**src/rtl/ga_pkg.sv**
```systemverilog
// Shared types and constants for the GA run sequencer.
// State encoding, LFSR mask and default datapath widths.
package ga_pkg;

  localparam int GEN_W_DEF = 16;
  localparam int FIT_W_DEF = 16;

  localparam logic [31:0] LFSR_MASK = 32'h8020_0003;

  typedef enum logic [2:0] {
    IDLE,
    EVAL,
    SEL,
    XO,
    MUT,
    WB,
    FIN
  } state_t;

  function automatic logic [31:0] lfsr_next(
    input logic [31:0] v
  );
    return (v >> 1) ^ (v[0] ? LFSR_MASK : 32'h0);
  endfunction

endpackage

```
**src/rtl/ga_lfsr32.sv**
```systemverilog
// 32-bit right-shifting Galois LFSR with seed load.
// A load with step set loads and advances in the same cycle.
module ga_lfsr32
  import ga_pkg::*;
(
  input  logic        clk,
  input  logic        rst,
  input  logic        load,
  input  logic [31:0] load_val,
  input  logic        step,
  output logic [31:0] q
);

  logic [31:0] w_fix;
  logic [31:0] w_base;

  // An all-zero seed would lock the LFSR at zero.
  assign w_fix  = (load_val == 32'h0) ? 32'h1 : load_val;
  assign w_base = load ? w_fix : q;

  always_ff @(posedge clk or posedge rst) begin
    if (rst) begin
      q <= 32'h1;
    end else if (load || step) begin
      q <= step ? lfsr_next(w_base) : w_base;
    end
  end

endmodule

```
**src/rtl/ga_sequencer.sv**
```systemverilog
// Generation sequencer for a GA engine: runs eval/sel/xo/mut
// stages with a per-stage watchdog and a PRNG seed per stage.
module ga_sequencer
  import ga_pkg::*;
#(
  parameter int GEN_W   = GEN_W_DEF,
  parameter int FIT_W   = FIT_W_DEF,
  parameter int MAX_GEN = 100,
  parameter int TIMEOUT = 65535
) (
  input  logic             clk,
  input  logic             rst,
  input  logic             run,
  input  logic [31:0]      seed,
  input  logic [FIT_W-1:0] target_fit,
  output logic             eval_start,
  output logic             sel_start,
  output logic             xo_start,
  output logic             mut_start,
  input  logic             eval_done,
  input  logic             sel_done,
  input  logic             xo_done,
  input  logic             mut_done,
  input  logic [FIT_W-1:0] best_fit,
  output logic [31:0]      stage_seed,
  output logic             pop_we,
  output logic [GEN_W-1:0] gen,
  output logic             busy,
  output logic             finished,
  output logic             hit,
  output logic             timeout_err,
  output logic [FIT_W-1:0] best_q
);

  localparam int CNT_W = $clog2(TIMEOUT + 1);

  state_t           r_state;
  state_t           w_nxt;
  logic [CNT_W-1:0] r_cnt;
  logic [FIT_W-1:0] r_target;
  logic             w_to;
  logic             w_hit;
  logic             w_tmo;
  logic             w_stage;
  logic             w_load;
  logic             w_step;

  assign w_to    = (r_cnt == CNT_W'(TIMEOUT - 1));
  assign w_stage = w_nxt inside {EVAL, SEL, XO, MUT};
  assign w_load  = (r_state == IDLE) && run;
  assign w_step  = w_stage && (w_nxt != r_state);

  always_comb begin
    w_nxt = r_state;
    w_hit = 1'b0;
    w_tmo = 1'b0;
    unique case (r_state)
      IDLE: if (run) w_nxt = EVAL;
      EVAL: begin
        if (eval_done) begin
          if (best_fit >= r_target) begin
            w_nxt = FIN;
            w_hit = 1'b1;
          end else if (gen == GEN_W'(MAX_GEN)) begin
            w_nxt = FIN;
          end else begin
            w_nxt = SEL;
          end
        end else if (w_to) begin
          w_nxt = FIN;
          w_tmo = 1'b1;
        end
      end
      SEL: begin
        if (sel_done) w_nxt = XO;
        else if (w_to) begin
          w_nxt = FIN;
          w_tmo = 1'b1;
        end
      end
      XO: begin
        if (xo_done) w_nxt = MUT;
        else if (w_to) begin
          w_nxt = FIN;
          w_tmo = 1'b1;
        end
      end
      MUT: begin
        if (mut_done) w_nxt = WB;
        else if (w_to) begin
          w_nxt = FIN;
          w_tmo = 1'b1;
        end
      end
      WB:      w_nxt = EVAL;
      FIN:     w_nxt = IDLE;
      default: w_nxt = IDLE;
    endcase
  end

  // Outputs are registered from the next state so they track r_state.
  always_ff @(posedge clk or posedge rst) begin
    if (rst) begin
      r_state     <= IDLE;
      r_cnt       <= '0;
      r_target    <= '0;
      eval_start  <= 1'b0;
      sel_start   <= 1'b0;
      xo_start    <= 1'b0;
      mut_start   <= 1'b0;
      pop_we      <= 1'b0;
      finished    <= 1'b0;
      busy        <= 1'b0;
      hit         <= 1'b0;
      timeout_err <= 1'b0;
      gen         <= '0;
      best_q      <= '0;
    end else begin
      r_state    <= w_nxt;
      eval_start <= (w_nxt == EVAL);
      sel_start  <= (w_nxt == SEL);
      xo_start   <= (w_nxt == XO);
      mut_start  <= (w_nxt == MUT);
      pop_we     <= (w_nxt == WB);
      finished   <= (w_nxt == FIN);
      busy       <= (w_nxt != IDLE);
      if (!w_stage || (w_nxt != r_state)) r_cnt <= '0;
      else                                r_cnt <= r_cnt + 1'b1;
      if (w_load) begin
        r_target    <= target_fit;
        gen         <= '0;
        hit         <= 1'b0;
        timeout_err <= 1'b0;
        best_q      <= '0;
      end
      if ((r_state == EVAL) && eval_done) best_q <= best_fit;
      if (r_state == WB) gen <= gen + 1'b1;
      if (w_hit) hit <= 1'b1;
      if (w_tmo) timeout_err <= 1'b1;
    end
  end

  ga_lfsr32 u_lfsr (
    .clk      (clk),
    .rst      (rst),
    .load     (w_load),
    .load_val (seed),
    .step     (w_step),
    .q        (stage_seed)
  );

endmodule
```
**config.mk**
```make
export PLATFORM = ihp-sg13g2
export DESIGN_NAME = ga_sequencer
export DESIGN_NICKNAME = d
export VERILOG_FILES = /design/src/rtl/ga_pkg.sv /design/src/rtl/ga_lfsr32.sv /design/src/rtl/ga_sequencer.sv
export SDC_FILE = /design/constraint.sdc
export NUM_CORES = 1
export LEC_CHECK = 0
export ABC_CLOCK_PERIOD_IN_PS = 3800
export BUFFER_PORTS_ARGS = -buffer_cell sg13g2_buf_4
export CAP_MARGIN = 15
export CORE_ASPECT_RATIO = 0.9
export CORE_MARGIN = 22
export CORE_UTILIZATION = 45
export CTS_BUF_LIST = sg13g2_buf_4 sg13g2_buf_8
export CTS_CLUSTER_DIAMETER = 30
export DETAILED_ROUTE_END_ITERATION = 10
export GPL_ROUTABILITY_DRIVEN = 0
export MAX_ROUTING_LAYER = Metal4
export PLACE_DENSITY = 0.69
export RECOVER_POWER = 25
export SYNTH_ARGS = -nofsm -noshare
export SYNTH_HDL_FRONTEND = slang
export SYNTH_HIERARCHICAL = 1
export SYNTH_SLANG_ARGS = --single-unit
```
**constraint.sdc**
```tcl
create_clock -name clk -period 3.8 [get_ports clk]
set_clock_uncertainty 0.2 [all_clocks]
set_input_delay 0.57 -clock clk [delete_from_list [all_inputs] [get_ports clk]]
set_output_delay 0.57 -clock clk [all_outputs]
set_load 0.02 [all_outputs]
```
==> metrics.md, run 1 <==
| Metric | Value |
|---|---|
| # port buffers | `143` |
| Highest routed layer | `Metal4` |
| Num CTS Buffers | `17` |
| Max FO, Critical Path | `8` |
| Pwr dens | `approximately 380 nW/um^2` |
| Inserted Diodes | `0` |
| Fillers | `1125` |
| Achievable Freq | `342.3 MHz` |
| Hold Crit Class | `reg2reg` |
| Synthesis-stage register bit count | `108` |
| Hold path cells | `2` |
| Status | `finished, violations left` |
| Endpoint class of the critical path | `register` |
| Reg power frac | `0.484` |
| YS warnings | `4` |
| Die Y | `186.2 um` |
| Max VDD drop | `6.525 mV` |
| Gate power share | `0.392` |
| CP peak stage delay | `0.36 ns` |
| Chip width | `202.0 um` |
| Starting Density | `0.4589` |
| Routed len/inst | `30.37 um` |
| Hold Fails Final Rpt | `0` |
| Failing checks | `fanout limit` |
| Sw Pwr | `0.001248 W` |
| CTS resizes | `0` |
| Mean post-synth cell area | `20.21 um^2` |
| Residual DRC count | `0` |
| Num rows | `37` |
| First-pass GRT wire length | `32.23 mm` |
| Synth-to-Final Area Change | `23.70%` |
| Seq/Total Area, Yosys | `0.5237` |
| Crit path kind | `in2reg` |
| Leak | `684.7 nW` |
| Max-fanout violation count | `1` |
| Routed wire length on Metal4 | `between 400 and 500 um` |
| Reg-to-reg endpoint | `u_lfsr/q[31]` |
| CTS H-tree lvls | `4` |
| DPL Wire Length | `approximately 17 mm` |
| Max_cap viols | `0` |
| Overall Global Routing Usage | `0.1036` |
| Post-Syn Instances | `500` |
| Vias in the first global route | `4719` |
| Tapcell count | `0` |
| Sw Ratio | `0.2644` |
| Reg clk slew, reported paths | `0.03 ns` |
| Worst Hold Launch | `best_q[10]` |
| Antenna violations before repair | `0` |
| FF-to-FF Start | `r_target[0]` |
| Reg2Reg Depth | `12` |
| Total power | `~0.0047 W` |
| Via density | `6.364` |
| Die ar. | `37590 um^2` |
| Slew headroom | `0.8456` |
| RSZ-0062 raised after global routing | `false` |
| CTS Hold Bufs | `0` |
| Number of top-level pins | `144` |
| Shortest period the worst path allows | `2.921 ns` |
| Share of cells above drive strength 1 | `0.2201` |
| Post-route insts no fill | `686` |
| Iter 0 DRT Violations | `175` |
| Setup Viol. Count Final | `0` |
| Largest net degree at the start of global routing | `17` |
| Startpoint type of the worst setup path | `primary input` |
| WL Metal3 | `roughly 10 mm` |
| Placed Cells incl. Taps | `665` |
| Grt total ovfl | `0` |
| Clock sink count | `108` |
| Mapped Nets | `571` |
| Final Max Slew Viols | `0` |
| P_int | `0.003472 W` |
| DR vias | `4366` |
| Setup Fix Bufs, Post-CTS | `0` |
| Synth Cell Area | `10100 um^2` |
| Latest clock arrival within the worst-skew pair | `about 0.23 ns` |
| Routed length on Metal2 | `10.09 mm` |
| Nets | `755` |
| Clock Power Share | `0.125` |
| Clock tree buffer depth | `2` |
| Arr. time, crit path | `2.83 ns` |
| CTS tree | `done` |
| DR pass1 iterations | `4` |
| Critical-path cell list | `buf_4 > xor2_1 > a221oi_1 > a221oi_1 > nor2_1 > nand3b_1 > a221oi_1 > mux2_1 > nor4_1 > buf_2 > buf_1 > buf_2 > mux4_1` |
| Most frequent cells in the layout | `buf_4 (114), dfrbpq_1 (108), buf_1 (69)` |
| Most frequent CP cell | `a221oi_1` |
| CP max-delay cell | `a221oi_1` |
| Dominant synthesized flop cell | `dfrbpq_1` |
| Crit share post-route | `0.7687` |
| Post-Route WL | `~21 mm` |
| Worst-Margin Slew | `approximately 0.39 ns` |
| Most common cell after layout, fill and taps aside | `buf_4` |
| CORE AREA | `about 22000 um^2` |
| Reg2Reg Setup Slack | `roughly 1.0 ns` |
| Hold endpoint | `best_q[10]` |
| Synth cell types | `31` |
| Routed Antenna Nets | `0` |
| CTS Root Cell | `buf_8` |
| Setup_tns | `0 ns` |
| Critical Path RT | `3.70 ns` |
## state kept, by name, summed over array words and instances (netlist names), 3 cells and up
register  flops
r_state       3
r_target     16
u_lfsr/q     32
gen          16
best_q       16
r_cnt        16
## per-layer routing
layer,vias to the layer above,track usage
Metal2,2018,0.1726
Metal3,77,0.1290
Metal5,-,-
Metal4,0,0.0006061
Metal1,2271,-
## worst max-delay path by stage
stage,depth (start not counted),slack (ns),endpoint,startpoint
2_1_floorplan,12,1.29,u_lfsr/q[10],best_fit[0]
3_3_place_gp,13,0.70,u_lfsr/q[31],best_fit[0]
4_1_cts,13,0.90,u_lfsr/q[31],best_fit[2]
6_report,13,0.88,u_lfsr/q[31],best_fit[2]
5_1_grt,13,0.75,u_lfsr/q[31],best_fit[0]
3_5_place_dp,13,0.66,u_lfsr/q[31],best_fit[2]
## power groups by stage
| stage | combinational, W | clock, W | sequential, W |
|---|---|---|---|
| 2_1_floorplan | 0.00126 | 0 | 0.00238 |
| 4_1_cts | 0.00192 | 0.000603 | 0.00229 |
| 3_3_place_gp | 0.00187 | 0 | 0.00230 |
| 3_5_place_dp | 0.00192 | 0 | 0.00230 |
| 5_1_grt | 0.00198 | 0.000638 | 0.00232 |
| 6_report | 0.00185 | 0.000588 | 0.00228 |
## critical path: cells and delay by family
kind | cells | cell delay [ns]
buf+inv | 4 | 0.70
simple gates | 3 | 0.36
mux | 2 | 0.51
xor+xnor | 1 | 0.10
compound gates | 3 | 0.58
## kinds of logic after synthesis
| group | count (synthesis) | synth area share |
|---|---|---|
| muxes | 52 | 0.1548 |
| DFF | 108 | 0.5237 |
| and+or+nand+nor | 163 | 0.1521 |
| AOI/OAI and AO/OA | 88 | 0.08809 |
| buffers and inverters | 64 | 0.04543 |
| xor gates and xnor gates | 25 | 0.03592 |
## synthesized netlist by cell type (12+ instances only)
| library cell | n | share of area |
|---|---|---|
| dfrbpq_1 | 108 | 0.52 |
| inv_1 | 42 | 0.023 |
| o21ai_1 | 39 | 0.035 |
| nor2_1 | 32 | 0.023 |
| mux4_1 | 31 | 0.12 |
| nand2_1 | 31 | 0.022 |
| a22oi_1 | 21 | 0.023 |
| mux2_1 | 20 | 0.036 |
| nor2b_1 | 18 | 0.016 |
| a21oi_1 | 16 | 0.014 |
| nand2b_1 | 13 | 0.012 |
| xnor2_1 | 13 | 0.019 |
| buf_1 | 12 | 0.0086 |
| nand3_1 | 12 | 0.011 |
| nand4_1 | 12 | 0.013 |
| xor2_1 | 12 | 0.017 |
## cell type report
cell class	count	area (um^2)	area share
inverters	42	228.6	0.01829
multi-input cells	328	4355	0.3484
clock inverters	4	21.77	0.001742
clock buffers	17	401.0	0.03208
repair buffers	187	2203	0.1762
flip-flops and latches	108	5291	0.4233
## per-stage QoR
step | utilization | setup WS [ns] | hold slack [ns] | cell area [um^2]
4_1_cts | 0.5765 | 0.8972 | 0.1047 | 12700
2_1_floorplan | - | 1.288 | 0.08689 | 10100
5_1_grt | 0.5677 | 0.7498 | 0.1206 | 12500
6_report | 0.5677 | 0.8789 | 0.09949 | 12500
3_5_place_dp | 0.5574 | 0.6631 | 0.09363 | 12270
3_3_place_gp | 0.5574 | 0.7018 | 0.09140 | 12270
Power figures use the tool's default switching activity.
==> inputs of run 2 (changes only) <==
--- a/config.mk
+++ b/config.mk
@@ -5,7 +5,7 @@
 export SDC_FILE = /design/constraint.sdc
 export NUM_CORES = 1
 export LEC_CHECK = 0
-export ABC_CLOCK_PERIOD_IN_PS = 3800
+export ABC_CLOCK_PERIOD_IN_PS = 2550
 export BUFFER_PORTS_ARGS = -buffer_cell sg13g2_buf_4
 export CAP_MARGIN = 15
 export CORE_ASPECT_RATIO = 0.9
@@ -16,7 +16,7 @@
 export DETAILED_ROUTE_END_ITERATION = 10
 export GPL_ROUTABILITY_DRIVEN = 0
 export MAX_ROUTING_LAYER = Metal4
-export PLACE_DENSITY = 0.69
+export PLACE_DENSITY = 0.72
 export RECOVER_POWER = 25
 export SYNTH_ARGS = -nofsm -noshare
 export SYNTH_HDL_FRONTEND = slang
==> constraint.sdc (replaced) <==
create_clock -name clk -period 2.55 [get_ports clk]
set_clock_uncertainty 0.2 [all_clocks]
set_input_delay 0.3825 -clock clk [delete_from_list [all_inputs] [get_ports clk]]
set_output_delay 0.3825 -clock clk [all_outputs]
set_load 0.02 [all_outputs]
==> run 2 against run 1 <==
  * Sequential power up 49%
  * Cell area is 2.5% higher
  * Register-to-register slack worse by 0.98 ns
  * Largest cell class unchanged
  * Routed wire length up 3.4%
  * The flow still finishes with violations (fanout limit)
  * Sequential cell count unchanged
  * First-iteration DRC count grew 33%
  * Total power increased by 55%
  * Final cell count is 2.5% higher
==> metrics.md, run 2 (synthesized netlist as in run 1, its figures left out) <==
| Metric | Value |
|---|---|
| Status | `finished, violations left (unchanged)` |
| Failing checks | `fanout limit (unchanged)` |
| Max VDD drop | `8.058 mV (was 6.525 mV)` |
| Arr. time, crit path | `2.40 ns (was 2.83 ns)` |
| Reg power frac | `0.466 (was 0.484)` |
| Most common cell after layout, fill and taps aside | `buf_4 (unchanged)` |
| DR pass1 iterations | `4 (unchanged)` |
| Hold path cells | `2 (unchanged)` |
| Overall Global Routing Usage | `0.1054 (was 0.1036)` |
| First-pass GRT wire length | `32.52 mm (was 32.23 mm)` |
| Pwr dens | `569.7 nW/um^2 (was 377.6 nW/um^2)` |
| # port buffers | `143 (unchanged)` |
| Residual DRC count | `0 (unchanged)` |
| Finished Cell Area | `12810 um^2 (was 12500 um^2)` |
| CTS Hold Bufs | `0 (unchanged)` |
| Sw Pwr | `0.001929 W (was 0.001248 W)` |
| Starting Density | `0.4589 (unchanged)` |
| Endpoint class of the critical path | `register (unchanged)` |
| Clock sink count | `108 (unchanged)` |
| Post-layout util | `0.5817 (was 0.5677)` |
| Chip width | `202.0 um (unchanged)` |
| Gate power share | `0.412 (was 0.392)` |
| Area of placed instances | `12430 um^2 (was 12270 um^2)` |
| Final Max Slew Viols | `0 (unchanged)` |
| Vias in the first global route | `4701 (was 4719)` |
| Num rows | `37 (unchanged)` |
| Grt total ovfl | `0 (unchanged)` |
| Number of top-level pins | `144 (unchanged)` |
| Critical Path RT | `2.46 ns (was 3.70 ns)` |
| Die ar. | `37590 um^2 (unchanged)` |
| Die Y | `186.2 um (unchanged)` |
| CP max-delay cell | `mux4_1 (was a221oi_1)` |
| CTS Root Cell | `buf_8 (unchanged)` |
| Worst-Margin Slew | `0.2775 ns (was 0.3872 ns)` |
| Routed length on Metal2 | `10.16 mm (was 10.09 mm)` |
| Via density | `6.387 (was 6.364)` |
| Sw Ratio | `0.2644 (about the same)` |
| P_int | `0.005366 W (was 0.003472 W)` |
| Slew headroom | `0.8893 (was 0.8456)` |
| Routed len/inst | `30.65 um (was 30.37 um)` |
| Reg clk slew, reported paths | `0.03 ns (about the same)` |
| Critical-path cell list | `nand4_1 > buf_4 > nor4_2 > nand3_1 > a221oi_1 > mux2_1 > a221oi_1 > buf_2 > mux2_1 > nor4_2 > buf_4 > buf_1 > mux4_1 > a21o_1 (was buf_4 > xor2_1 > a221oi_1 > a221oi_1 > nor2_1 > nand3b_1 > a221oi_1 > mux2_1 > nor4_1 > buf_2 > buf_1 > buf_2 > mux4_1)` |
| Max-fanout violation count | `1 (unchanged)` |
| Achievable Freq | `402.2 MHz` |
| Tapcell count | `0 (unchanged)` |
| Clock tree buffer depth | `2 (unchanged)` |
| Num CTS Buffers | `17 (unchanged)` |
| Crit path kind | `reg2reg (was in2reg)` |
| Iter 0 DRT Violations | `233 (was 175)` |
| Max FO, Critical Path | `7 (was 8)` |
| DR vias | `4490 (was 4366)` |
| Hold Crit Class | `reg2reg (unchanged)` |
| CORE AREA | `22020 um^2 (unchanged)` |
| Largest net degree at the start of global routing | `17 (unchanged)` |
| WL Metal3 | `10.96 mm (was 10.33 mm)` |
| Most flops, register | `u_lfsr/q (unchanged)` |
| Share of cells above drive strength 1 | `0.2461 (was 0.2201)` |
| Antenna violations before repair | `0 (unchanged)` |
| Nets | `772 (was 755)` |
| Max_cap viols | `0 (unchanged)` |
| Most frequent cells in the layout | `buf_4 (124), dfrbpq_1 (108), buf_1 (68) (was buf_4 (114), dfrbpq_1 (108), buf_1 (69))` |
| Routed wire length on Metal4 | `424 um (was 410 um)` |
| Hold Fails Final Rpt | `0 (unchanged)` |
| Shortest period the worst path allows | `2.487 ns` |
| Reg2Reg Depth | `14 (was 12)` |
| Setup Viol. Count Final | `0 (unchanged)` |
| Synth-to-Final Area Change | `26.75% (was 23.70%)` |
| CTS tree | `done (unchanged)` |
| Clock Power Share | `0.122 (was 0.125)` |
| Latest clock arrival within the worst-skew pair | `0.23 ns (about the same)` |
| CTS H-tree lvls | `4 (unchanged)` |
| Startpoint type of the worst setup path | `register (was primary input)` |
| CP peak stage delay | `0.23 ns (was 0.36 ns)` |
| Post-Route WL | `21.55 mm (was 20.84 mm)` |
| Highest routed layer | `Metal4 (unchanged)` |
| Routed Antenna Nets | `0 (unchanged)` |
| Leak | `666.2 nW (was 684.7 nW)` |
| Inserted Diodes | `0 (unchanged)` |
| Max reg flops | `32 (unchanged)` |
| DPL Wire Length | `17.65 mm (was 17.35 mm)` |
| Crit share post-route | `0.9751` |
-- run 2: timing repair --
item | CTS | global route
setup buffers | 0 | 8
gates resized for setup | 0 | 5
endpoints found under the setup margin | 0 | 31
-- run 2: area by class of cell --
| class | count | area (um^2) |
|---|---|---|
| Clock inverter | 4 | 21.77 |
| Fill cell | 1133 | 9212 |
| Sequential cell | 108 | 5291 |
| Timing Repair Buffer | 204 | 2495 |
| Inverter | 42 | 228.6 |
| Multi-Input combinational cell | 328 | 4371 |
| Clock buffer | 17 | 401.0 |
-- run 2: worst paths after layout --
| kind | start | endpoint | slack [ns] |
|---|---|---|---|
| setup / recovery | r_cnt[11] | u_lfsr/q[1] | 0.06 |
| hold reg to reg | best_q[6] | best_q[6] | 0.10 |
| setup reg to reg | r_cnt[11] | u_lfsr/q[1] | 0.06 |
| max in group asynchronous | rst | gen[3] | 1.07 |
| min in group asynchronous | rst | u_lfsr/q[31] | 0.44 |
| hold / removal | best_q[6] | best_q[6] | 0.10 |
-- run 2: stage by stage --
stage | instances | total power (W) | hold WS [ns] | TNS [ns] | setup WS, ns
finish | 703 | 0.007296 | 0.1008 | 0 | 0.06345
CTS | 695 | 0.007327 | 0.1049 | 0 | 0.01124
detailed placement | 674 | 0.006437 | 0.09298 | -1.229 | -0.09723
floorplan | 500 | 0.005427 | 0.08689 | 0 | 0.2256
global placement | 674 | 0.006375 | 0.09191 | -0.6002 | -0.05298
global route | 703 | 0.007610 | 0.1153 | -0.1564 | -0.02221
-- run 2: layer usage --
layer   track usage  vias to the layer above
Metal1            -                     2309
Metal2       0.1694                     2087
Metal3       0.1356                       94
Metal4    0.0007274                        0
Metal5            -                        -
-- run 2: power groups by stage --
stage	combinational (W)	clock (W)	sequential (W)
after floorplan	0.00188	0	0.00354
after global placement	0.00295	0	0.00342
after detailed placement	0.00301	0	0.00343
after CTS	0.00300	0.000910	0.00341
after global routing	0.00319	0.000967	0.00345
final	0.00300	0.000890	0.00340
-- run 2: worst max-delay path, delay by kind of cell, from the launching register on --
family | cells | cell delay, ns
AOI/OAI and AO/OA | 3 | 0.39
buffers and inverters | 4 | 0.48
DFF | 1 | 0.21
muxes | 3 | 0.53
and+or+nand+nor | 4 | 0.58
